The PDK used here is IHP SG13G2 with a modified .lib file: the timing, capacitance and power values were changed, while the .lef, .gds and wire RC files are unchanged. All results below are for the modified .lib, and differ from what the original PDK gives.

### src/rtl/board_input_conditioner.sv
// board_input_conditioner
// Synchronises and debounces raw push-buttons (active-low) and slide switches
// for the Nios II button/switch PIOs, and generates one-cycle press pulses.
// Optional sticky press flags are enabled by defining BUTTON_EDGE_CAPTURE_EN;
// without it edge_flags is tied to 0 and edge_clear is ignored.
module board_input_conditioner #(
  parameter int NUM_BUTTONS     = 4,
  parameter int NUM_SWITCHES    = 10,
  parameter int DEBOUNCE_CYCLES = 500000
) (
  input  logic                    clk_clk,
  input  logic                    reset_reset_n,
  input  logic [NUM_BUTTONS-1:0]  key_n_raw,
  input  logic [NUM_SWITCHES-1:0] sw_raw,
  output logic [NUM_BUTTONS-1:0]  button_state,
  output logic [NUM_BUTTONS-1:0]  button_press,
  output logic [NUM_SWITCHES-1:0] switch_state,
  input  logic [NUM_BUTTONS-1:0]  edge_clear,
  output logic [NUM_BUTTONS-1:0]  edge_flags
);

  localparam int              CW       = $clog2(DEBOUNCE_CYCLES + 1);
  localparam logic [CW-1:0]   LOAD_VAL = CW'(DEBOUNCE_CYCLES - 1);

  // Shared encoding: button RELEASED/CONFIRM_PRESS/PRESSED/CONFIRM_RELEASE,
  // switch LOW/CONFIRM_HIGH/HIGH/CONFIRM_LOW.
  localparam logic [1:0] ST_IDLE    = 2'd0;
  localparam logic [1:0] ST_CONF_ON = 2'd1;
  localparam logic [1:0] ST_ON      = 2'd2;
  localparam logic [1:0] ST_CONF_OFF = 2'd3;

  logic [NUM_BUTTONS-1:0]  r_key_meta;
  logic [NUM_BUTTONS-1:0]  r_key_sync;
  logic [NUM_SWITCHES-1:0] r_sw_meta;
  logic [NUM_SWITCHES-1:0] r_sw_sync;

  // Two-flop synchronisers; keys idle at 1 (released), switches at 0.
  always_ff @(posedge clk_clk or negedge reset_reset_n) begin
    if (!reset_reset_n) begin
      r_key_meta <= '1;
      r_key_sync <= '1;
      r_sw_meta  <= '0;
      r_sw_sync  <= '0;
    end else begin
      r_key_meta <= key_n_raw;
      r_key_sync <= r_key_meta;
      r_sw_meta  <= sw_raw;
      r_sw_sync  <= r_sw_meta;
    end
  end

  genvar gi;

  generate
    for (gi = 0; gi < NUM_BUTTONS; gi++) begin : g_btn
      logic          w_pressed;
      logic [1:0]    r_fsm;
      logic [CW-1:0] r_cnt;
      logic          r_state;
      logic          r_press;

      assign w_pressed        = ~r_key_sync[gi];
      assign button_state[gi] = r_state;
      assign button_press[gi] = r_press;

      // Button debounce FSM: a level change must hold for the full count;
      // any bounce returns to the previous stable state and discards the count.
      always_ff @(posedge clk_clk or negedge reset_reset_n) begin
        if (!reset_reset_n) begin
          r_fsm   <= ST_IDLE;
          r_cnt   <= '0;
          r_state <= 1'b0;
          r_press <= 1'b0;
        end else begin
          r_press <= 1'b0;
          case (r_fsm)
            ST_IDLE: begin
              if (w_pressed) begin
                r_fsm <= ST_CONF_ON;
                r_cnt <= LOAD_VAL;
              end
            end
            ST_CONF_ON: begin
              if (!w_pressed) begin
                r_fsm <= ST_IDLE;
                r_cnt <= '0;
              end else if (r_cnt == '0) begin
                r_fsm   <= ST_ON;
                r_state <= 1'b1;
                r_press <= 1'b1;
              end else begin
                r_cnt <= r_cnt - 1'b1;
              end
            end
            ST_ON: begin
              if (!w_pressed) begin
                r_fsm <= ST_CONF_OFF;
                r_cnt <= LOAD_VAL;
              end
            end
            ST_CONF_OFF: begin
              if (w_pressed) begin
                r_fsm <= ST_ON;
                r_cnt <= '0;
              end else if (r_cnt == '0) begin
                r_fsm   <= ST_IDLE;
                r_state <= 1'b0;
              end else begin
                r_cnt <= r_cnt - 1'b1;
              end
            end
            default: begin
              r_fsm <= ST_IDLE;
              r_cnt <= '0;
            end
          endcase
        end
      end
    end

    for (gi = 0; gi < NUM_SWITCHES; gi++) begin : g_sw
      logic          w_level;
      logic [1:0]    r_fsm;
      logic [CW-1:0] r_cnt;
      logic          r_state;

      assign w_level          = r_sw_sync[gi];
      assign switch_state[gi] = r_state;

      // Switch debounce FSM: same confirm scheme as the buttons, no pulse.
      always_ff @(posedge clk_clk or negedge reset_reset_n) begin
        if (!reset_reset_n) begin
          r_fsm   <= ST_IDLE;
          r_cnt   <= '0;
          r_state <= 1'b0;
        end else begin
          case (r_fsm)
            ST_IDLE: begin
              if (w_level) begin
                r_fsm <= ST_CONF_ON;
                r_cnt <= LOAD_VAL;
              end
            end
            ST_CONF_ON: begin
              if (!w_level) begin
                r_fsm <= ST_IDLE;
                r_cnt <= '0;
              end else if (r_cnt == '0) begin
                r_fsm   <= ST_ON;
                r_state <= 1'b1;
              end else begin
                r_cnt <= r_cnt - 1'b1;
              end
            end
            ST_ON: begin
              if (!w_level) begin
                r_fsm <= ST_CONF_OFF;
                r_cnt <= LOAD_VAL;
              end
            end
            ST_CONF_OFF: begin
              if (w_level) begin
                r_fsm <= ST_ON;
                r_cnt <= '0;
              end else if (r_cnt == '0) begin
                r_fsm   <= ST_IDLE;
                r_state <= 1'b0;
              end else begin
                r_cnt <= r_cnt - 1'b1;
              end
            end
            default: begin
              r_fsm <= ST_IDLE;
              r_cnt <= '0;
            end
          endcase
        end
      end
    end
  endgenerate

`ifdef BUTTON_EDGE_CAPTURE_EN
  logic [NUM_BUTTONS-1:0] r_edge_flags;

  assign edge_flags = r_edge_flags;

  // Sticky press flags: a press in the same cycle as a clear keeps the flag set.
  always_ff @(posedge clk_clk or negedge reset_reset_n) begin
    if (!reset_reset_n) begin
      r_edge_flags <= '0;
    end else begin
      r_edge_flags <= (r_edge_flags & ~edge_clear) | button_press;
    end
  end
`else
  logic [NUM_BUTTONS-1:0] w_unused_edge_clear;

  assign w_unused_edge_clear = edge_clear;
  assign edge_flags          = '0;
`endif

endmodule

### config.mk
export PLATFORM = ihp-sg13g2
export DESIGN_NAME = board_input_conditioner
export DESIGN_NICKNAME = d
export VERILOG_FILES = /design/src/rtl/board_input_conditioner.sv
export SDC_FILE = /design/constraint.sdc
export NUM_CORES = 1
export LEC_CHECK = 0
export ABC_AREA = 1
export ABC_CLOCK_PERIOD_IN_PS = 1500
export BUFFER_PORTS_ARGS = -buffer_cell sg13g2_buf_4
export CELL_PAD_IN_SITES_DETAIL_PLACEMENT = 0
export CELL_PAD_IN_SITES_GLOBAL_PLACEMENT = 1
export CORE_MARGIN = 24
export CORE_UTILIZATION = 28
export DETAILED_ROUTE_END_ITERATION = 10
export LIB_FILES = /design/modified/sg13g2_stdcell_typ_1p20V_25C.lib
export PLACE_DENSITY_LB_ADDON = 0.1
export SYNTH_ARGS = -nofsm -noshare
export SYNTH_HDL_FRONTEND = slang
export SYNTH_SLANG_ARGS = --single-unit
### constraint.sdc
create_clock -name clk_clk -period 1.5 [get_ports clk_clk]
set_input_delay 0.075 -clock clk_clk [delete_from_list [all_inputs] [get_ports clk_clk]]
set_output_delay 0.075 -clock clk_clk [all_outputs]
set_load 0.02 [all_outputs]
### ihp-sg13g2_excerpts/config.mk
# Excerpt of ihp-sg13g2/config.mk
# The design's config.mk overrides what is set with ?=.
export DONT_USE_CELLS += \
sg13g2_lgcp_1 \
sg13g2_sighold \
sg13g2_slgcp_1 \
sg13g2_dfrbp_2
export IO_PLACER_V ?= Metal2
export IO_PLACER_H ?= Metal3
export CORE_MARGIN ?= 17.5
export PLACE_DENSITY ?= 0.65
export MIN_ROUTING_LAYER    ?= Metal2
export MAX_ROUTING_LAYER    ?= Metal5
### ihp-sg13g2_excerpts/tech.lef
# Excerpt of ihp-sg13g2/lef/sg13g2_tech.lef
LAYER Metal1
  TYPE ROUTING ;
  DIRECTION HORIZONTAL ;
  PITCH 0.42 ;
  WIDTH 0.16 ;
END Metal1
LAYER Metal2
  TYPE ROUTING ;
  DIRECTION VERTICAL ;
  PITCH 0.48 ;
  WIDTH 0.20 ;
END Metal2
LAYER Metal3
  TYPE ROUTING ;
  DIRECTION HORIZONTAL ;
  PITCH 0.42 ;
  WIDTH 0.20 ;
END Metal3
LAYER Metal4
  TYPE ROUTING ;
  DIRECTION VERTICAL ;
  PITCH 0.48 ;
  WIDTH 0.20 ;
END Metal4
LAYER Metal5
  TYPE ROUTING ;
  DIRECTION HORIZONTAL ;
  PITCH 0.42 ;
  WIDTH 0.20 ;
END Metal5
# Excerpt of ihp-sg13g2/lef/sg13g2_stdcell.lef
SITE CoreSite
  CLASS CORE ;
  SIZE 0.48 BY 3.78 ;
END CoreSite
### ihp-sg13g2_excerpts/setRC.tcl
# Excerpt of ihp-sg13g2/setRC.tcl
# kohm/um and pF/um, for estimates until the routed wires are extracted.
set_layer_rc -layer Metal2 -resistance 2.53519E-03 -capacitance 1.69121E-04
set_layer_rc -layer Metal3 -resistance 1.54329E-03 -capacitance 1.82832E-04
set_layer_rc -layer Metal4 -resistance 6.31424E-04 -capacitance 1.66454E-04
set_layer_rc -layer Metal5 -resistance 6.84051E-04 -capacitance 8.57431E-05
set_wire_rc -signal -resistance 2.07259E-03 -capacitance 1.73072E-04
set_wire_rc -clock -resistance 2.48603E-03 -capacitance 1.44812E-04
### ihp-sg13g2_excerpts/modified/cells.lib
/* modified .lib: these are not the original PDK's values */
/* Excerpt of the modified library that the flow read. Cells: for some kinds of gate, the type with
   the most instances after synthesis of run 1. It also covers part of the worst setup path after
   synthesis of run 1. Delay tables are given for some arcs of that path, cut to the rows and
   columns near its slews and loads. Of an arc's conditions, only those that set its delay on the
   path are kept. Further tables are examples, with their first few index points only. Other cells,
   attributes and tables are omitted. */
/* /design/modified/sg13g2_stdcell_typ_1p20V_25C.lib (modified) */
library (sg13g2_stdcell_typ_1p20V_25C) {
  delay_model : table_lookup;
  capacitive_load_unit (1,pf);
  leakage_power_unit : "1pW";
  time_unit : "1ns";
  voltage_unit : "1V";
  input_threshold_pct_fall : 50;
  input_threshold_pct_rise : 50;
  nom_voltage : 1.2;
  output_threshold_pct_fall : 50;
  output_threshold_pct_rise : 50;
  slew_lower_threshold_pct_fall : 20;
  slew_lower_threshold_pct_rise : 20;
  slew_upper_threshold_pct_fall : 80;
  slew_upper_threshold_pct_rise : 80;
  power_lut_template (POWER_7x7ds1) {
    variable_1 : input_transition_time;
    variable_2 : total_output_net_capacitance;
  }
  lu_table_template (TIMING_DELAY_7x7ds1) {
    variable_1 : input_net_transition;
    variable_2 : total_output_net_capacitance;
  }
  power_lut_template (passive_POWER_7x1ds1) {
    variable_1 : input_transition_time;
  }
  cell (sg13g2_a21oi_1) {
    area : 9.072;
    cell_leakage_power : 123.635;
    pin (Y) {
      direction : "output";
      function : "!((A1*A2)+B1)";
    }
    pin (A1) {
      direction : "input";
      capacitance : 0.00241114;
      rise_capacitance : 0.00238874;
      fall_capacitance : 0.00243354;
    }
    pin (A2) {
      direction : "input";
      capacitance : 0.00243959;
      rise_capacitance : 0.00247666;
      fall_capacitance : 0.00240253;
    }
    pin (B1) {
      direction : "input";
      capacitance : 0.00230263;
      rise_capacitance : 0.00235904;
      fall_capacitance : 0.00224623;
    }
  }
  cell (sg13g2_a22oi_1) {
    area : 10.8486;
    pin (Y) {
      direction : "output";
      function : "!((A1*A2)+(B1*B2))";
      timing () {
        related_pin : "B2";
        timing_sense : negative_unate;
        timing_type : combinational;
        when : "(A1 * !A2)";
        cell_rise (TIMING_DELAY_7x7ds1) {
          index_1 ("0.0186, 0.0966");
          index_2 ("0.001, 0.0234, 0.039");
          values ( \
            "0.0307924, 0.114214, 0.170943", \
            "0.0483325, 0.136491, 0.19344" \
          );
        }
      }
    }
    pin (A1) {
      direction : "input";
      capacitance : 0.00248289;
      rise_capacitance : 0.00246446;
      fall_capacitance : 0.00250132;
    }
    pin (A2) {
      direction : "input";
      capacitance : 0.00247655;
      rise_capacitance : 0.00251765;
      fall_capacitance : 0.00243546;
    }
    pin (B1) {
      direction : "input";
      capacitance : 0.0024303;
      rise_capacitance : 0.00254004;
      fall_capacitance : 0.00232056;
    }
    pin (B2) {
      direction : "input";
      capacitance : 0.00241231;
      rise_capacitance : 0.00246303;
      fall_capacitance : 0.0023616;
    }
  }
  cell (sg13g2_and2_1) {
    area : 9.072;
    cell_leakage_power : 108.712;
    pin (X) {
      direction : "output";
      function : "(A*B)";
      timing () {
        related_pin : "A";
        timing_sense : positive_unate;
        timing_type : combinational;
        cell_rise (TIMING_DELAY_7x7ds1) {
          index_1 ("0.0186, 0.0966, 0.174");
          index_2 ("0.001, 0.0234, 0.039");
          values ( \
            "0.0404415, 0.0824, 0.109059", \
            "0.0600772, 0.102629, 0.129242", \
            "0.0729627, 0.116019, 0.142769" \
          );
        }
      }
    }
    pin (A) {
      direction : "input";
      capacitance : 0.00180522;
      rise_capacitance : 0.0018065;
      fall_capacitance : 0.00180393;
    }
    pin (B) {
      direction : "input";
      capacitance : 0.00180065;
      rise_capacitance : 0.00183854;
      fall_capacitance : 0.00176275;
    }
  }
  cell (sg13g2_buf_1) {
    area : 7.2576;
    cell_leakage_power : 109.214;
    pin (X) {
      direction : "output";
      function : "A";
    }
    pin (A) {
      direction : "input";
      capacitance : 0.00215022;
      rise_capacitance : 0.00217809;
      fall_capacitance : 0.00212235;
    }
  }
  cell (sg13g2_buf_16) {
    area : 45.36;
    pin (X) {
      direction : "output";
      function : "A";
      timing () {
        related_pin : "A";
        timing_sense : positive_unate;
        timing_type : combinational;
        cell_fall (TIMING_DELAY_7x7ds1) {
          index_1 ("0.0186, 0.0966, 0.174");
          index_2 ("0.001, 0.3744");
          values ( \
            "0.0637541, 0.130856", \
            "0.101159, 0.169567", \
            "0.125993, 0.196464" \
          );
        }
      }
    }
    pin (A) {
      direction : "input";
      capacitance : 0.0161974;
      rise_capacitance : 0.016469;
      fall_capacitance : 0.0159258;
    }
  }
  cell (sg13g2_dfrbpq_1) {
    area : 48.9888;
    cell_leakage_power : 633.04;
    pin (Q) {
      direction : "output";
      function : "IQ";
      timing () {
        related_pin : "CLK";
        timing_sense : non_unate;
        timing_type : rising_edge;
        cell_fall (TIMING_DELAY_7x7ds1) {
          index_1 ("0.0186, 0.0966, 0.174");
          index_2 ("0.001, 0.0234");
          values ( \
            "0.0894853, 0.121288", \
            "0.111299, 0.143175", \
            "0.125963, 0.157822" \
          );
        }
      }
    }
    pin (CLK) {
      direction : "input";
      capacitance : 0.00282507;
      rise_capacitance : 0.00302874;
      fall_capacitance : 0.00258746;
      internal_power () {
        rise_power (passive_POWER_7x1ds1) {
          index_1 ("0.0186, 0.0966");
          values ( \
            "0.00773276, 0.00746235" \
          );
        }
      }
    }
    pin (D) {
      direction : "input";
      capacitance : 0.00144801;
      rise_capacitance : 0.00143772;
      fall_capacitance : 0.00145831;
    }
    pin (RESET_B) {
      direction : "input";
      capacitance : 0.00518839;
      rise_capacitance : 0.00519852;
      fall_capacitance : 0.00517995;
    }
    ff (IQ,IQN) {
      clear : "RESET_B'";
      clocked_on : "CLK";
      next_state : "D";
    }
  }
  cell (sg13g2_inv_1) {
    area : 5.4432;
    cell_leakage_power : 80.0141;
    pin (Y) {
      direction : "output";
      function : "!(A)";
      timing () {
        related_pin : "A";
        timing_sense : negative_unate;
        timing_type : combinational;
        cell_fall (TIMING_DELAY_7x7ds1) {
          index_1 ("0.0186, 0.0966, 0.174");
          index_2 ("0.001, 0.0234");
          values ( \
            "0.0113338, 0.0411245", \
            "0.02262, 0.0671745", \
            "0.0287319, 0.0865801" \
          );
        }
      }
      internal_power () {
        related_pin : "A";
        rise_power (POWER_7x7ds1) {
          index_1 ("0.0186, 0.0966, 0.174");
          index_2 ("0.001, 0.0234");
          values ( \
            "0.001488, 0.00191348", \
            "0.00148756, 0.00167663", \
            "0.00166737, 0.00162205" \
          );
        }
      }
    }
    pin (A) {
      direction : "input";
      capacitance : 0.00206456;
      rise_capacitance : 0.00210182;
      fall_capacitance : 0.00202731;
    }
  }
  cell (sg13g2_nand2_1) {
    area : 7.2576;
    cell_leakage_power : 99.9321;
    pin (Y) {
      direction : "output";
      function : "!(A*B)";
    }
    pin (A) {
      direction : "input";
      capacitance : 0.00294365;
      rise_capacitance : 0.00298619;
      fall_capacitance : 0.0029011;
    }
    pin (B) {
      direction : "input";
      capacitance : 0.00303768;
      rise_capacitance : 0.00315795;
      fall_capacitance : 0.0029174;
    }
  }
  cell (sg13g2_nand3_1) {
    area : 9.072;
    pin (Y) {
      direction : "output";
      function : "!(A*B*C)";
      timing () {
        related_pin : "A";
        timing_sense : negative_unate;
        timing_type : combinational;
        cell_fall (TIMING_DELAY_7x7ds1) {
          index_1 ("0.0186, 0.0966, 0.174");
          index_2 ("0.001, 0.0234");
          values ( \
            "0.0421724, 0.173033", \
            "0.0666438, 0.208398", \
            "0.0822079, 0.242236" \
          );
        }
      }
    }
    pin (A) {
      direction : "input";
      capacitance : 0.00293737;
      rise_capacitance : 0.00297405;
      fall_capacitance : 0.00290068;
    }
    pin (B) {
      direction : "input";
      capacitance : 0.00306968;
      rise_capacitance : 0.00317721;
      fall_capacitance : 0.00296215;
    }
    pin (C) {
      direction : "input";
      capacitance : 0.00303875;
      rise_capacitance : 0.00316226;
      fall_capacitance : 0.00291525;
    }
  }
  cell (sg13g2_nor2_1) {
    area : 7.2576;
    cell_leakage_power : 63.0219;
    pin (Y) {
      direction : "output";
      function : "!(A+B)";
    }
    pin (A) {
      direction : "input";
      capacitance : 0.00322312;
      rise_capacitance : 0.00319291;
      fall_capacitance : 0.00325333;
    }
    pin (B) {
      direction : "input";
      capacitance : 0.0030942;
      rise_capacitance : 0.00317234;
      fall_capacitance : 0.00301606;
    }
  }
  cell (sg13g2_nor3_2) {
    area : 16.3296;
    pin (Y) {
      direction : "output";
      function : "!(A+B+C)";
      timing () {
        related_pin : "C";
        timing_sense : negative_unate;
        timing_type : combinational;
        cell_rise (TIMING_DELAY_7x7ds1) {
          index_1 ("0.0186, 0.0966");
          index_2 ("0.001, 0.0468, 0.078");
          values ( \
            "0.0328715, 0.180003, 0.277439", \
            "0.0493645, 0.200816, 0.29876" \
          );
        }
      }
    }
    pin (A) {
      direction : "input";
      capacitance : 0.00610527;
      rise_capacitance : 0.00603554;
      fall_capacitance : 0.006175;
    }
    pin (B) {
      direction : "input";
      capacitance : 0.00609691;
      rise_capacitance : 0.00609516;
      fall_capacitance : 0.00609865;
    }
    pin (C) {
      direction : "input";
      capacitance : 0.00590616;
      rise_capacitance : 0.00608774;
      fall_capacitance : 0.00572457;
    }
  }
  cell (sg13g2_o21ai_1) {
    area : 9.072;
    cell_leakage_power : 86.1152;
    pin (Y) {
      direction : "output";
      function : "!((A1+A2)*B1)";
      timing () {
        related_pin : "A1";
        timing_sense : negative_unate;
        timing_type : combinational;
        cell_rise (TIMING_DELAY_7x7ds1) {
          index_1 ("0.0186, 0.0966, 0.174");
          index_2 ("0.001, 0.0234, 0.039");
          values ( \
            "0.0427786, 0.143121, 0.21183", \
            "0.0610229, 0.16386, 0.23275", \
            "0.0728858, 0.18161, 0.250751" \
          );
        }
      }
    }
    pin (A1) {
      direction : "input";
      capacitance : 0.00310183;
      rise_capacitance : 0.00318705;
      fall_capacitance : 0.00301661;
    }
    pin (A2) {
      direction : "input";
      capacitance : 0.00307335;
      rise_capacitance : 0.00324534;
      fall_capacitance : 0.00290137;
    }
    pin (B1) {
      direction : "input";
      capacitance : 0.00295286;
      rise_capacitance : 0.00303565;
      fall_capacitance : 0.00287007;
    }
  }
  cell (sg13g2_or4_1) {
    area : 14.5152;
    cell_leakage_power : 155.136;
    pin (X) {
      direction : "output";
      function : "(A+B+C+D)";
      timing () {
        related_pin : "A";
        timing_sense : positive_unate;
        timing_type : combinational;
        cell_rise (TIMING_DELAY_7x7ds1) {
          index_1 ("0.0186, 0.0966, 0.174");
          index_2 ("0.001, 0.0234");
          values ( \
            "0.063497, 0.12896", \
            "0.103992, 0.169311", \
            "0.131975, 0.198455" \
          );
        }
      }
    }
    pin (A) {
      direction : "input";
      capacitance : 0.00191501;
      rise_capacitance : 0.00192475;
      fall_capacitance : 0.00190526;
    }
    pin (B) {
      direction : "input";
      capacitance : 0.00184789;
      rise_capacitance : 0.00187387;
      fall_capacitance : 0.00182192;
    }
    pin (C) {
      direction : "input";
      capacitance : 0.00182365;
      rise_capacitance : 0.00186137;
      fall_capacitance : 0.00178593;
    }
    pin (D) {
      direction : "input";
      capacitance : 0.00176289;
      rise_capacitance : 0.00184006;
      fall_capacitance : 0.00168573;
    }
  }
  cell (sg13g2_tielo) {
    area : 7.2576;
    cell_leakage_power : 74.6239;
    pin (L_LO) {
      direction : "output";
      function : "0";
    }
  }
  cell (sg13g2_xnor2_1) {
    area : 14.5152;
    cell_leakage_power : 292.15;
    pin (Y) {
      direction : "output";
      function : "!(A^B)";
      timing () {
        related_pin : "A";
        timing_sense : non_unate;
        timing_type : combinational;
        cell_rise (TIMING_DELAY_7x7ds1) {
          index_1 ("0.0186, 0.0966, 0.174");
          index_2 ("0.001, 0.0234");
          values ( \
            "0.0353575, 0.12117", \
            "0.0532596, 0.142079", \
            "0.0643807, 0.160139" \
          );
        }
      }
      internal_power () {
        related_pin : "B";
        rise_power (POWER_7x7ds1) {
          index_1 ("0.0186, 0.0966, 0.174");
          index_2 ("0.001, 0.0234");
          values ( \
            "0.00715919, 0.00712944", \
            "0.00685572, 0.00699761", \
            "0.00686075, 0.00701015" \
          );
        }
      }
    }
    pin (A) {
      direction : "input";
      capacitance : 0.00421634;
      rise_capacitance : 0.00424124;
      fall_capacitance : 0.00419145;
    }
    pin (B) {
      direction : "input";
      capacitance : 0.00381623;
      rise_capacitance : 0.00383221;
      fall_capacitance : 0.00380026;
    }
  }
}
Results with the modified .lib:
# The excerpt's cells in the synthesized netlist of run 1
# lib_cell n area_um2
set synth_cells_by_type {}
lappend synth_cells_by_type {inv_1 471 2563.7}
lappend synth_cells_by_type {dfrbpq_1 340 16656.2}
lappend synth_cells_by_type {nor2_1 241 1749.1}
lappend synth_cells_by_type {a21oi_1 171 1551.3}
lappend synth_cells_by_type {xnor2_1 150 2177.3}
lappend synth_cells_by_type {a22oi_1 142 1540.5}
lappend synth_cells_by_type {buf_1 126 914.5}
lappend synth_cells_by_type {nand2_1 113 820.1}
lappend synth_cells_by_type {o21ai_1 71 644.1}
lappend synth_cells_by_type {nor3_2 12 196.0}
lappend synth_cells_by_type {and2_1 10 90.7}
lappend synth_cells_by_type {nand3_1 9 81.6}
lappend synth_cells_by_type {buf_16 1 45.4}
lappend synth_cells_by_type {or4_1 1 14.5}
lappend synth_cells_by_type {tielo 1 7.3}
lappend synth_cells_by_type {{other types (19)} 328 4091.5}
lappend synth_cells_by_type {{all cells} 2187 33143.7}

# Worst setup path after synthesis of run 1, arc by arc
# Ideal clock, no wire load.
dict set report synth_path_start {
  path_kind {register -> register}
  launch_clock_arrival_ns 0.0000
}
# lib_cell pins edges in_slew_ns output_load_pF cell_delay_ns
set synth_arcs {}
lappend synth_arcs {dfrbpq_1 {CLK to Q} {rise to fall} 0.0000 0.0080 0.0942}
lappend synth_arcs {buf_8 {A to X} {fall to fall} 0.0200 0.0155 0.0695}
lappend synth_arcs {nor2_2 {B to Y} {fall to rise} 0.0217 0.0096 0.0415}
lappend synth_arcs {nand2_2 {A to Y} {rise to fall} 0.0410 0.0096 0.0516}
lappend synth_arcs {nor2_2 {B to Y} {fall to rise} 0.0427 0.0096 0.0464}
lappend synth_arcs {nand2_2 {A to Y} {rise to fall} 0.0434 0.0125 0.0589}
lappend synth_arcs {nor3_2 {C to Y} {fall to rise} 0.0508 0.0096 0.0678}
lappend synth_arcs {nand2_2 {A to Y} {rise to fall} 0.0711 0.0125 0.0679}
lappend synth_arcs {nor3_2 {C to Y} {fall to rise} 0.0552 0.0098 0.0692}
lappend synth_arcs {nand3_1 {A to Y} {rise to fall} 0.0722 0.0115 0.1238}
lappend synth_arcs {nor4_2 {D to Y} {fall to rise} 0.1181 0.0096 0.1026}
lappend synth_arcs {nand2_2 {A to Y} {rise to fall} 0.1073 0.0125 0.0783}
lappend synth_arcs {nor4_2 {D to Y} {fall to rise} 0.0607 0.0191 0.1314}
lappend synth_arcs {nor2_2 {B to Y} {rise to fall} 0.1565 0.0080 0.0464}
lappend synth_arcs {buf_8 {A to X} {fall to fall} 0.0318 0.0300 0.0804}
lappend synth_arcs {buf_16 {A to X} {fall to fall} 0.0274 0.0236 0.0721}
lappend synth_arcs {a22oi_1 {B2 to Y} {fall to rise} 0.0209 0.0021 0.0354}
lappend synth_arcs {inv_1 {A to Y} {rise to fall} 0.0373 0.0015 0.0147}
dict set report synth_capture {
  t_arrival_ns 1.2521
  required_ns 1.4341
  slack_ns 0.1820
}

Results with the modified .lib:
==> results of run 1 <==
-- synth_stat cells (all sizes together) --
| master | number | area share |
|---|---|---|
| buf | 167 | 0.046 |
| a21oi | 171 | 0.047 |
| nand2 | 160 | 0.040 |
| nor3 | 65 | 0.020 |
| nor2b | 26 | 0.0072 |
| a221oi | 10 | 0.0044 |
| nand3b | 2 | 0.00077 |
| or4 | 1 | 0.00044 |
| and2 | 10 | 0.0027 |
| nand2b | 19 | 0.0052 |
| and3 | 5 | 0.0019 |
| nor2 | 260 | 0.059 |
| or2 | 1 | 0.00027 |
| nand3 | 9 | 0.0025 |
| a21o | 8 | 0.0031 |
| tielo | 1 | 0.00022 |
| xnor2 | 150 | 0.066 |
| dfrbpq | 340 | 0.50 |
| a22oi | 142 | 0.046 |
| inv | 475 | 0.078 |
| nand4 | 2 | 0.00066 |
| o21ai | 71 | 0.019 |
| xor2 | 43 | 0.019 |
| nor4 | 49 | 0.027 |
-- layer usage --
metal	wire length [um]	GRT usage	part of all wire
Metal2	28800	0.104	0.54
Metal3	24100	0.0776	0.45
Metal4	207	0	0.0039
Metal5	4	0	0.000075
-- critical path, cell delays in order (launching register included) --
cell      delay, ns
dfrbpq_2       0.11
nor2_2         0.05
nand2_2        0.06
nor2_2         0.06
nand2_2        0.06
nor3_2         0.09
nand2_2        0.07
nor3_2         0.09
nand3_1        0.15
nor4_2         0.14
nand2_2        0.09
nor4_2         0.13
buf_2          0.13
nand2_2        0.07
o21ai_1        0.06
-- worst paths after layout --
path / startpoint / to / slack (ns)
worst max-delay path: g_btn[3].r_cnt[0]$_DFFE_PN0P_ / g_btn[3].r_fsm[1]$_DFFE_PN0P_ / 0.08
worst min-delay path: r_key_meta[2]$_DFF_PN1_ / r_key_sync[2]$_DFF_PN1_ / 0.11
worst max register to register: g_btn[3].r_cnt[0]$_DFFE_PN0P_ / g_btn[3].r_fsm[1]$_DFFE_PN0P_ / 0.08
worst min register to register: r_key_meta[2]$_DFF_PN1_ / r_key_sync[2]$_DFF_PN1_ / 0.11
max in group asynchronous: reset_reset_n / g_btn[3].r_cnt[4]$_DFFE_PN0P_ / 0.54
min in group asynchronous: reset_reset_n / r_sw_meta[5]$_DFF_PN0_ / 0.39
-- power breakdown --
part / switching [uW] / internal, uW
clock network: 2850 / 4460
registers: 1060 / 10700
logic: 3440 / 2550
total: 7350 / 17700
-- cells by family after synthesis --
family / after synthesis / synth area share
AO/OA/AOI/OAI: 402 / 0.120
XOR/XNOR: 193 / 0.0845
buffers and inverters: 642 / 0.124
flip-flops: 340 / 0.503
other: 1 / 0.000219
AND/OR/NAND/NOR: 609 / 0.169
-- sequential cells by signal, summed over array words and instances, names as in the netlist --
signal	cells
g_btn.r_press	4
r_key_meta	4
g_sw.r_cnt	190
r_sw_sync	10
r_key_sync	4
g_btn.r_state	4
g_btn.r_cnt	76
g_sw.r_state	10
g_btn.r_fsm	8
r_sw_meta	10
g_sw.r_fsm	20
-- metrics by stage --
step	TNS (ns)	hold WS [ns]	utilization
after floorplan	0	0.0937	-
after detailed placement	0	0.106	0.287
after global routing	-0.879	0.111	0.319
after global placement	0	0.106	0.287
final	0	0.110	0.319
after CTS	0	0.109	0.312
-- placed cells by master (no fill, tap or decap), drive strengths merged, types with 2 or more instances in the layout --
master / instances
inv: 475
dfrbpq: 340
buf: 335
nor2: 260
a21oi: 171
nand2: 160
xnor2: 150
a22oi: 142
o21ai: 71
nor3: 65
nor4: 49
xor2: 43
nor2b: 26
nand2b: 19
dlygate4sd3: 15
and2: 10
a221oi: 10
nand3: 9
a21o: 8
and3: 5
tielo: 4
nand3b: 2
nand4: 2
-- timing repair --
action,4_1_cts,5_1_grt
gates resized for setup,0,64
hold buffers,15,0
endpoints found under the setup margin,0,172
endpoints found under the hold margin,16,0
setup buffers,0,71
-- cell type report --
type,count,area [um^2]
clock buffer,58,2610
fill,7692,79700
inverter,475,2600
multi-input combinational,1204,12500
sequential,340,16700
tie,4,29.0
timing repair buffer,292,2810
==> results.toml, run 1 <==
[layout]
fin_cells = 2373
n_antenna_cell = 0
drive_gt1_frac = 0.123
finish.instance_area_mm2 = 0.0373
final_nets = 2389
area_growth_pct = 12.4

[routing]
drtIter0Drc = 420
dr.pass1.iters = 4
routed_wl_um = 53100
ant_nets = 0
num_vias = 13400
routedWlPerCell_um = 22.4
routed_via_density = 5.64
drc = 0

[synth]
ys_seq_area_frac = 0.503
synthesis.area_mm2 = 0.0331
synth.avg_cell_area_um2 = 15.2
ys_ff_latch = 340
ys_types = 34
synthCells = 2187
yosys_warnings = 1

[placement]
routabilityCongestion = 0.463
hpwl_um = 36800
pre_cts_slack_ns = 0.0314
placed_area_mm2 = 0.0336
numPortBuffers = 33
dp.cells = 2229

[power_and_ir_drop]
total_leakage_power_uw = 6.59
irDropWorstVdd_mv = 10.4
power_uw = 25000
power_density_mw_per_mm2 = 672

[floorplan]
core-area_mm2 = 0.117
die_area_mm2 = 0.154
die_h_um = 392
start_util = 0.284
tap_cells = 0
die_w_um = 392
ios = 42
rows = 90

[hold_path]
hp-class = "flip-flop to flip-flop"
min_path_cells = 0

[sta]
fmax_mhz = 703
setup_viol = 0
finalCriticalPeriod_ns = 1.42
rsz0062_at_grt = "yes"
slew_headroom = 0.892
finalCritPeriodShare = 0.948
final_hold_viol_count = 0
drv_fanout = 0
skew_ns = 0.00465
fin_ws_ns = 0.0780
worst_pin_slew_ns = 0.271
final_max_slew_viol_count = 0

[grt]
antenna_found_initial = 0
grt_pass1_wl_um = 85700
grt_overflow_total = 0
grt_usage = 0.0448
grt_max_degree = 9
grt_pass1_vias = 14000

[worst_setup_path]
worstPathMaxFanout = 4
crit_required_ns = 1.71
path_class = "flip-flop to flip-flop"
crit_arrival_ns = 1.63
crit_path_end_kind = "flip-flop"
start_kind = "flip-flop"
reg2regPathDepth = 14

[cts]
htree_num_levels = 3
insertion_delay_ns = 0.28
clock_path_buffers = 3
clk_pin_slew_ns = 0.03
cts.sinks = 340
cts-buffers-inserted = 52
cts_root_buffer = "buf_16"
cts_tree = "built"

[job]
maxCapViolations = 0

[status]
status = "finished, final reports clean"
No activity file was read; power rests on OpenSTA's default activity.
==> run 2: changes to the inputs <==
--- a/config.mk
+++ b/config.mk
@@ -6,7 +6,7 @@
 export NUM_CORES = 1
 export LEC_CHECK = 0
 export ABC_AREA = 1
-export ABC_CLOCK_PERIOD_IN_PS = 1500
+export ABC_CLOCK_PERIOD_IN_PS = 1800
 export BUFFER_PORTS_ARGS = -buffer_cell sg13g2_buf_4
 export CELL_PAD_IN_SITES_DETAIL_PLACEMENT = 0
 export CELL_PAD_IN_SITES_GLOBAL_PLACEMENT = 1
==> constraint.sdc (replaced) <==
create_clock -name clk_clk -period 1.8 [get_ports clk_clk]
set_input_delay 0.09 -clock clk_clk [delete_from_list [all_inputs] [get_ports clk_clk]]
set_output_delay 0.09 -clock clk_clk [all_outputs]
set_load 0.02 [all_outputs]
Results with the modified .lib:
==> run 2 against run 1 <==
Count of clock-buffer cells in the layout stayed put. Worst hold slack about the same. Global-route usage is 0.053 points lower. Register-to-register slack better by 0.20 ns. Maximum frequency is 6.5% lower. Sequential cell count did not move. Sequential power down 17%. Via count down 3.1%. Clock skew increased by 0.0017 ns. First-iteration DRC count shrank 20%. Critical endpoint is now g_sw[4].r_cnt[8]$_DFFE_PN0P_. Largest power group unchanged.
==> results.toml, run 2 (synthesis results as in run 1) <==
[routing]
num_vias = 13000
ant_nets = 0
routedWlPerCell_um = 22.7
dr.pass1.iters = 4
drc = 0
routed_wl_um = 51400
routed_via_density = 5.73
drtIter0Drc = 334

[status]
status = "finished, final reports clean"

[sta]
finalCritPeriodShare = 0.845
rsz0062_at_grt = "no"
setup_viol = 0
timing.hold.ws_ns = 0.110
slew_headroom = 0.894
skew_ns = 0.00637
final_max_slew_viol_count = 0
final_hold_viol_count = 0
drv_fanout = 0
fmax_mhz = 657
finalCriticalPeriod_ns = 1.52
worst_pin_slew_ns = 0.267
fin_tns_setup_ns = 0

[worst_setup_path]
worstPathMaxFanout = 6
rr_endpoint = "g_sw[4].r_cnt[8]$_DFFE_PN0P_"
path_buf_inv = 2
path_cells = "nor2_2, nand3_1, nor4_2, nand2_1, nor4_2, nand2_1, nor4_2, nand2_1, nor4_1, a21oi_1, buf_2, a21oi_1, inv_1"
timing.rr.start = "g_sw[4].r_cnt[0]$_DFFE_PN0P_"
path_delay_family = "simple AND/OR/NAND/NOR gates"
crit_arrival_ns = 1.74
crit_required_ns = 2.02
path_class = "flip-flop to flip-flop"
start_kind = "flip-flop"
critical-path-max-stage-delay_ns = 0.14
reg2regPathDepth = 13
critPathSlowestCell = "nor4_1"
crit_path_end_kind = "flip-flop"
rrSetupSlack_ns = 0.28

[layout]
fin_cells = 2265
final_util = 0.308
n_antenna_cell = 0
area_growth_pct = 8.72
largest_reg_flops = 190
final_common_cell = "inv_1"
final_cell_mix = "inv_1, dfrbpq_1, nor2_1, a21oi_1, xnor2_1"
reg_top3 = "g_sw.r_cnt x190, g_btn.r_cnt x76, g_sw.r_fsm x20"
drive_gt1_frac = 0.0971
final_nets = 2281
largest_register = "g_sw.r_cnt"

[cts]
cts_tree = "built"
htree_num_levels = 3
cts.sinks = 340
cts_root_buffer = "buf_16"
cts-buffers-inserted = 52
clock_path_buffers = 3
clk_pin_slew_ns = 0.03
insertion_delay_ns = 0.28

[grt]
grt_max_degree = 9
grt_pass1_vias = 14000
antenna_found_initial = 0
grt_pass1_wl_um = 85100
grt_overflow_total = 0
grt_usage = 0.0443

[floorplan]
die_h_um = 392
tap_cells = 0
core-area_mm2 = 0.117
die_w_um = 392
ios = 42
start_util = 0.284
rows = 90
die_area_mm2 = 0.154

[power_and_ir_drop]
power_density_mw_per_mm2 = 568
total_leakage_power_uw = 6.68
irDropWorstVdd_mv = 14.6

[placement]
hpwl_um = 36400
dp.cells = 2192
routabilityCongestion = 0.467
numPortBuffers = 33

[hold_path]
min_path_cells = 0
holdPathEnd = "r_sw_sync[6]$_DFF_PN0_"
holdCritStartpoint = "r_sw_meta[6]$_DFF_PN0_"
hp-class = "flip-flop to flip-flop"

[job]
maxCapViolations = 0
[run 2: cell types whose count changed in the layout (fill, tap and decap cells not counted), sizes merged]
cell / previous run / this run
buf: 335 / 227
[run 2: stage by stage]
step | area [um^2] | total power [uW] | setup slack, ns
global route | 36000 | 21900 | 0.0395
detailed placement | 33200 | 14500 | 0.0759
CTS | 36000 | 20800 | 0.0677
floorplan | 33200 | 13500 | 0.482
finish | 36000 | 20500 | 0.279
global placement | 33200 | 14500 | 0.130
[run 2: worst reg2reg max path: stages (launching register included)]
cell and delay (ns):
dfrbpq_1 0.12, nor2_2 0.06, nand3_1 0.12, nor4_2 0.11, nand2_1 0.12, nor4_2 0.10, nand2_1 0.13, nor4_2 0.11
nand2_1 0.10, nor4_1 0.14, a21oi_1 0.14, buf_2 0.14, a21oi_1 0.05, inv_1 0.02
[run 2: worst max-delay path by stage]
stage / start / end / slack [ns] / cells after the start
global route: g_sw[0].r_cnt[0]$_DFFE_PN0P_ / g_sw[0].r_cnt[14]$_DFFE_PN0P_ / 0.04 / 15
finish: g_sw[4].r_cnt[0]$_DFFE_PN0P_ / g_sw[4].r_cnt[8]$_DFFE_PN0P_ / 0.28 / 13
floorplan: g_btn[3].r_cnt[0]$_DFFE_PN0P_ / g_btn[3].r_cnt[13]$_DFFE_PN0P_ / 0.48 / 17
detailed placement: g_sw[1].r_cnt[0]$_DFFE_PN0P_ / g_sw[1].r_cnt[0]$_DFFE_PN0P_ / 0.08 / 15
CTS: g_sw[1].r_cnt[0]$_DFFE_PN0P_ / g_sw[1].r_fsm[0]$_DFFE_PN0P_ / 0.07 / 15
global placement: g_sw[1].r_cnt[0]$_DFFE_PN0P_ / g_sw[1].r_fsm[0]$_DFFE_PN0P_ / 0.13 / 15
[run 2: cell type report]
| class | instances | area (um^2) |
|---|---|---|
| clock buffer | 58 | 2610 |
| fill | 7730 | 80900 |
| inverter | 475 | 2590 |
| multi-input combinational | 1204 | 12400 |
| sequential | 340 | 16700 |
| tie | 4 | 29.0 |
| timing repair buffer | 184 | 1770 |
[run 2: report_power, final]
group	internal, uW	switching, uW	total, uW
Combinational	1900	2750	4650
Clock	3710	2370	6090
Sequential	8870	874	9750
Total	14500	5990	20500
[run 2: routing by layer]
| layer | vias up | share of wire | GRT usage | wire length, um |
|---|---|---|---|---|
| Metal1 | 7250 | - | - | - |
| Metal2 | 5689 | 0.53 | 0.101 | 27300 |
| Metal3 | 32 | 0.46 | 0.0782 | 23900 |
| Metal4 | 0 | 0.0029 | 0 | 147 |
| Metal5 | - | 0 | 0 | 0 |
[run 2: repair_timing]
| action | in CTS | in global routing |
|---|---|---|
| hold buffers | 14 | 1 |
| gates resized for setup | 0 | 1 |
| endpoints found under the setup margin | 0 | 17 |
| endpoints found under the hold margin | 14 | 1 |
| setup buffers | 0 | 0 |
==> run 3: changes to the inputs <==
--- a/config.mk
+++ b/config.mk
@@ -5,8 +5,8 @@
 export SDC_FILE = /design/constraint.sdc
 export NUM_CORES = 1
 export LEC_CHECK = 0
-export ABC_AREA = 1
-export ABC_CLOCK_PERIOD_IN_PS = 1800
+export ABC_AREA = 0
+export ABC_CLOCK_PERIOD_IN_PS = 1400
 export BUFFER_PORTS_ARGS = -buffer_cell sg13g2_buf_4
 export CELL_PAD_IN_SITES_DETAIL_PLACEMENT = 0
 export CELL_PAD_IN_SITES_GLOBAL_PLACEMENT = 1
==> constraint.sdc (replaced) <==
create_clock -name clk_clk -period 1.4 [get_ports clk_clk]
set_input_delay 0.07 -clock clk_clk [delete_from_list [all_inputs] [get_ports clk_clk]]
set_output_delay 0.07 -clock clk_clk [all_outputs]
set_load 0.02 [all_outputs]
Results with the modified .lib:
==> run 3 against run 2 <==
Power down 4.7%. Combinational power down 66%. Worst hold slack worse by 0.0060 ns.
==> results.toml, run 3 <==
[status]
status = "finished, final reports clean"

[synth]
synth_common_cells = "o21ai_1, dfrbpq_1, buf_1, nand2_1, nand3_1"
synth_largest_area_cell = "dfrbpq_1"
synthesis.area_mm2 = 0.0348
yosysMostFrequentCell = "o21ai_1"
ys_seq_area_frac = 0.479
synth_ff_type = "dfrbpq_1"
ys_types = 34
synth.avg_cell_area_um2 = 15.3
yosys_warnings = 1
synth_top_area_frac = 0.479
synthTopCellsByArea = "dfrbpq_1, o21ai_1, buf_1"
synthCells = 2272
ys_ff_latch = 340

[floorplan]
rows = 92
die_area_mm2 = 0.160
core-area_mm2 = 0.123
tap_cells = 0
die_h_um = 401
die_w_um = 401
start_util = 0.284
ios = 42

[sta]
timing.hold.ws_ns = 0.104
drv_fanout = 0
fmax_mhz = 863
final_max_slew_viol_count = 0
setup_viol = 0
fin_ws_ns = 0.241
final_hold_viol_count = 0
finalCritPeriodShare = 0.828
slew_headroom = 0.864
rsz0062_at_grt = "no"
finalCriticalPeriod_ns = 1.16
worst_pin_slew_ns = 0.342
skew_ns = 0.00865
fin_tns_setup_ns = 0

[layout]
largest_register = "g_sw.r_cnt"
drive_gt1_frac = 0.0636
seqCellArea_mm2 = 0.0167
final_cell_mix = "o21ai_1, dfrbpq_1, buf_1, nand2_1, nand3_1"
n_antenna_cell = 0
multi_input_area_mm2 = 0.0147
reg_top3 = "g_sw.r_cnt x190, g_btn.r_cnt x76, g_sw.r_fsm x20"
fillers = 8101
area_growth_pct = 4.79
final_common_cell = "o21ai_1"
finish.instance_area_mm2 = 0.0365
final_nets = 2185
largest_reg_flops = 190

[routing]
routedWlPerCell_um = 27.2
num_vias = 14400
drtIter0Drc = 578
metal2_length_um = 30900
wl_metal4_um = 252
route.metal3.wl_um = 27900
drc = 0
routed_wl_um = 59000
ant_nets = 0
dr.pass1.iters = 4
routed_via_density = 6.66

[cts]
cts.repair_timing.setup_buffer_count = 0
cts.sinks = 340
cts-buffers-inserted = 52
insertion_delay_ns = 0.29
cts_tree = "built"
cts_root_buffer = "buf_16"
clk_pin_slew_ns = 0.03
clock_path_buffers = 3
htree_num_levels = 3

[power_and_ir_drop]
total_leakage_power_uw = 7.09
power_uw = 19500
irDropWorstVdd_mv = 16.9
power_density_mw_per_mm2 = 535

[worst_setup_path]
reg2regPathDepth = 7
rrSetupSlack_ns = 0.24
start_kind = "flip-flop"
rr_endpoint = "g_btn[3].r_cnt[13]$_DFFE_PN0P_"
worstPathMaxFanout = 7
crit_required_ns = 1.62
crit_arrival_ns = 1.38
path_class = "flip-flop to flip-flop"
crit_path_end_kind = "flip-flop"
timing.rr.start = "g_btn[3].r_cnt[1]$_DFFE_PN0P_"

[hold_path]
holdPathEnd = "r_sw_sync[4]$_DFF_PN0_"
min_path_cells = 0
hp-class = "flip-flop to flip-flop"
holdCritStartpoint = "r_sw_meta[4]$_DFF_PN0_"

[grt]
grt_pass1_vias = 15100
grt_usage = 0.0477
grt_overflow_total = 0
antenna_found_initial = 0
grt_pass1_wl_um = 95700
grt_max_degree = 9

[placement]
placed_area_mm2 = 0.0336
numPortBuffers = 33
pre_cts_slack_ns = 0.238
hpwl_um = 41800
routabilityCongestion = 0.462

[job]
maxCapViolations = 0
==> run 3: stage by stage <==
stage / cells / util
2_1_floorplan: 2275 / -
3_3_place_gp: 2096 / 0.274
3_5_place_dp: 2096 / 0.274
4_1_cts: 2169 / 0.298
5_1_grt: 2169 / 0.298
6_report: 2169 / 0.298
==> run 3: cell families after synthesis <==
logic type	Yosys count	share of synthesized area
AOI/OAI and AO/OA	559	0.151
DFF	340	0.479
other	1	0.000209
muxes	29	0.0151
xor gates and xnor gates	91	0.0380
and+or+nand+nor	788	0.217
buffers and inverters	464	0.0996
==> run 3: worst max path at each step <==
| stage | startpoint | end | cells past startpoint |
|---|---|---|---|
| 2_1_floorplan | g_sw[5].r_cnt[11]$_DFFE_PN0P_ | g_sw[5].r_cnt[13]$_DFFE_PN0P_ | 10 |
| 3_3_place_gp | g_btn[3].r_cnt[1]$_DFFE_PN0P_ | g_btn[3].r_cnt[13]$_DFFE_PN0P_ | 7 |
| 3_5_place_dp | g_sw[8].r_cnt[1]$_DFFE_PN0P_ | g_sw[8].r_cnt[14]$_DFFE_PN0P_ | 6 |
| 4_1_cts | g_sw[8].r_cnt[1]$_DFFE_PN0P_ | g_sw[8].r_cnt[14]$_DFFE_PN0P_ | 6 |
| 5_1_grt | g_btn[3].r_cnt[0]$_DFFE_PN0P_ | g_btn[3].r_state$_DFFE_PN0P_ | 7 |
| 6_report | g_btn[3].r_cnt[1]$_DFFE_PN0P_ | g_btn[3].r_cnt[13]$_DFFE_PN0P_ | 7 |
==> run 3: layer usage <==
layer | track usage | share of wire | vias up
Metal5 | 0 | 0 | -
Metal4 | 0 | 0.0043 | 0
Metal3 | 0.0828 | 0.47 | 91
Metal2 | 0.110 | 0.52 | 6615
Metal1 | - | - | 7735
==> run 3: critical path, cell delays in order, from the launching register on <==
cell and delay [ns]:
dfrbpq_1 0.12, or4_1 0.27, nor4_2 0.10, buf_1 0.12, buf_1 0.16, nand3_1 0.12
or4_1 0.16, nand3_1 0.04
==> run 3: power by group <==
part           internal [uW]  total (uW)  switching (uW)
sequential              9650       10100             495
clock                   4770        7810            3030
combinational            638        1560             926
==> run 3: area by class of cell <==
class,count,area share
sequential,340,0.457
multi-input combinational,1467,0.402
clock buffer,58,0.0715
timing repair buffer,213,0.0557
inverter,87,0.0130
tie,4,0.000796
==> run 3: repair_timing <==
item	4_1_cts	5_1_grt
hold buffers	15	0
resized for setup	0	0
hold endpoints to repair	16	0
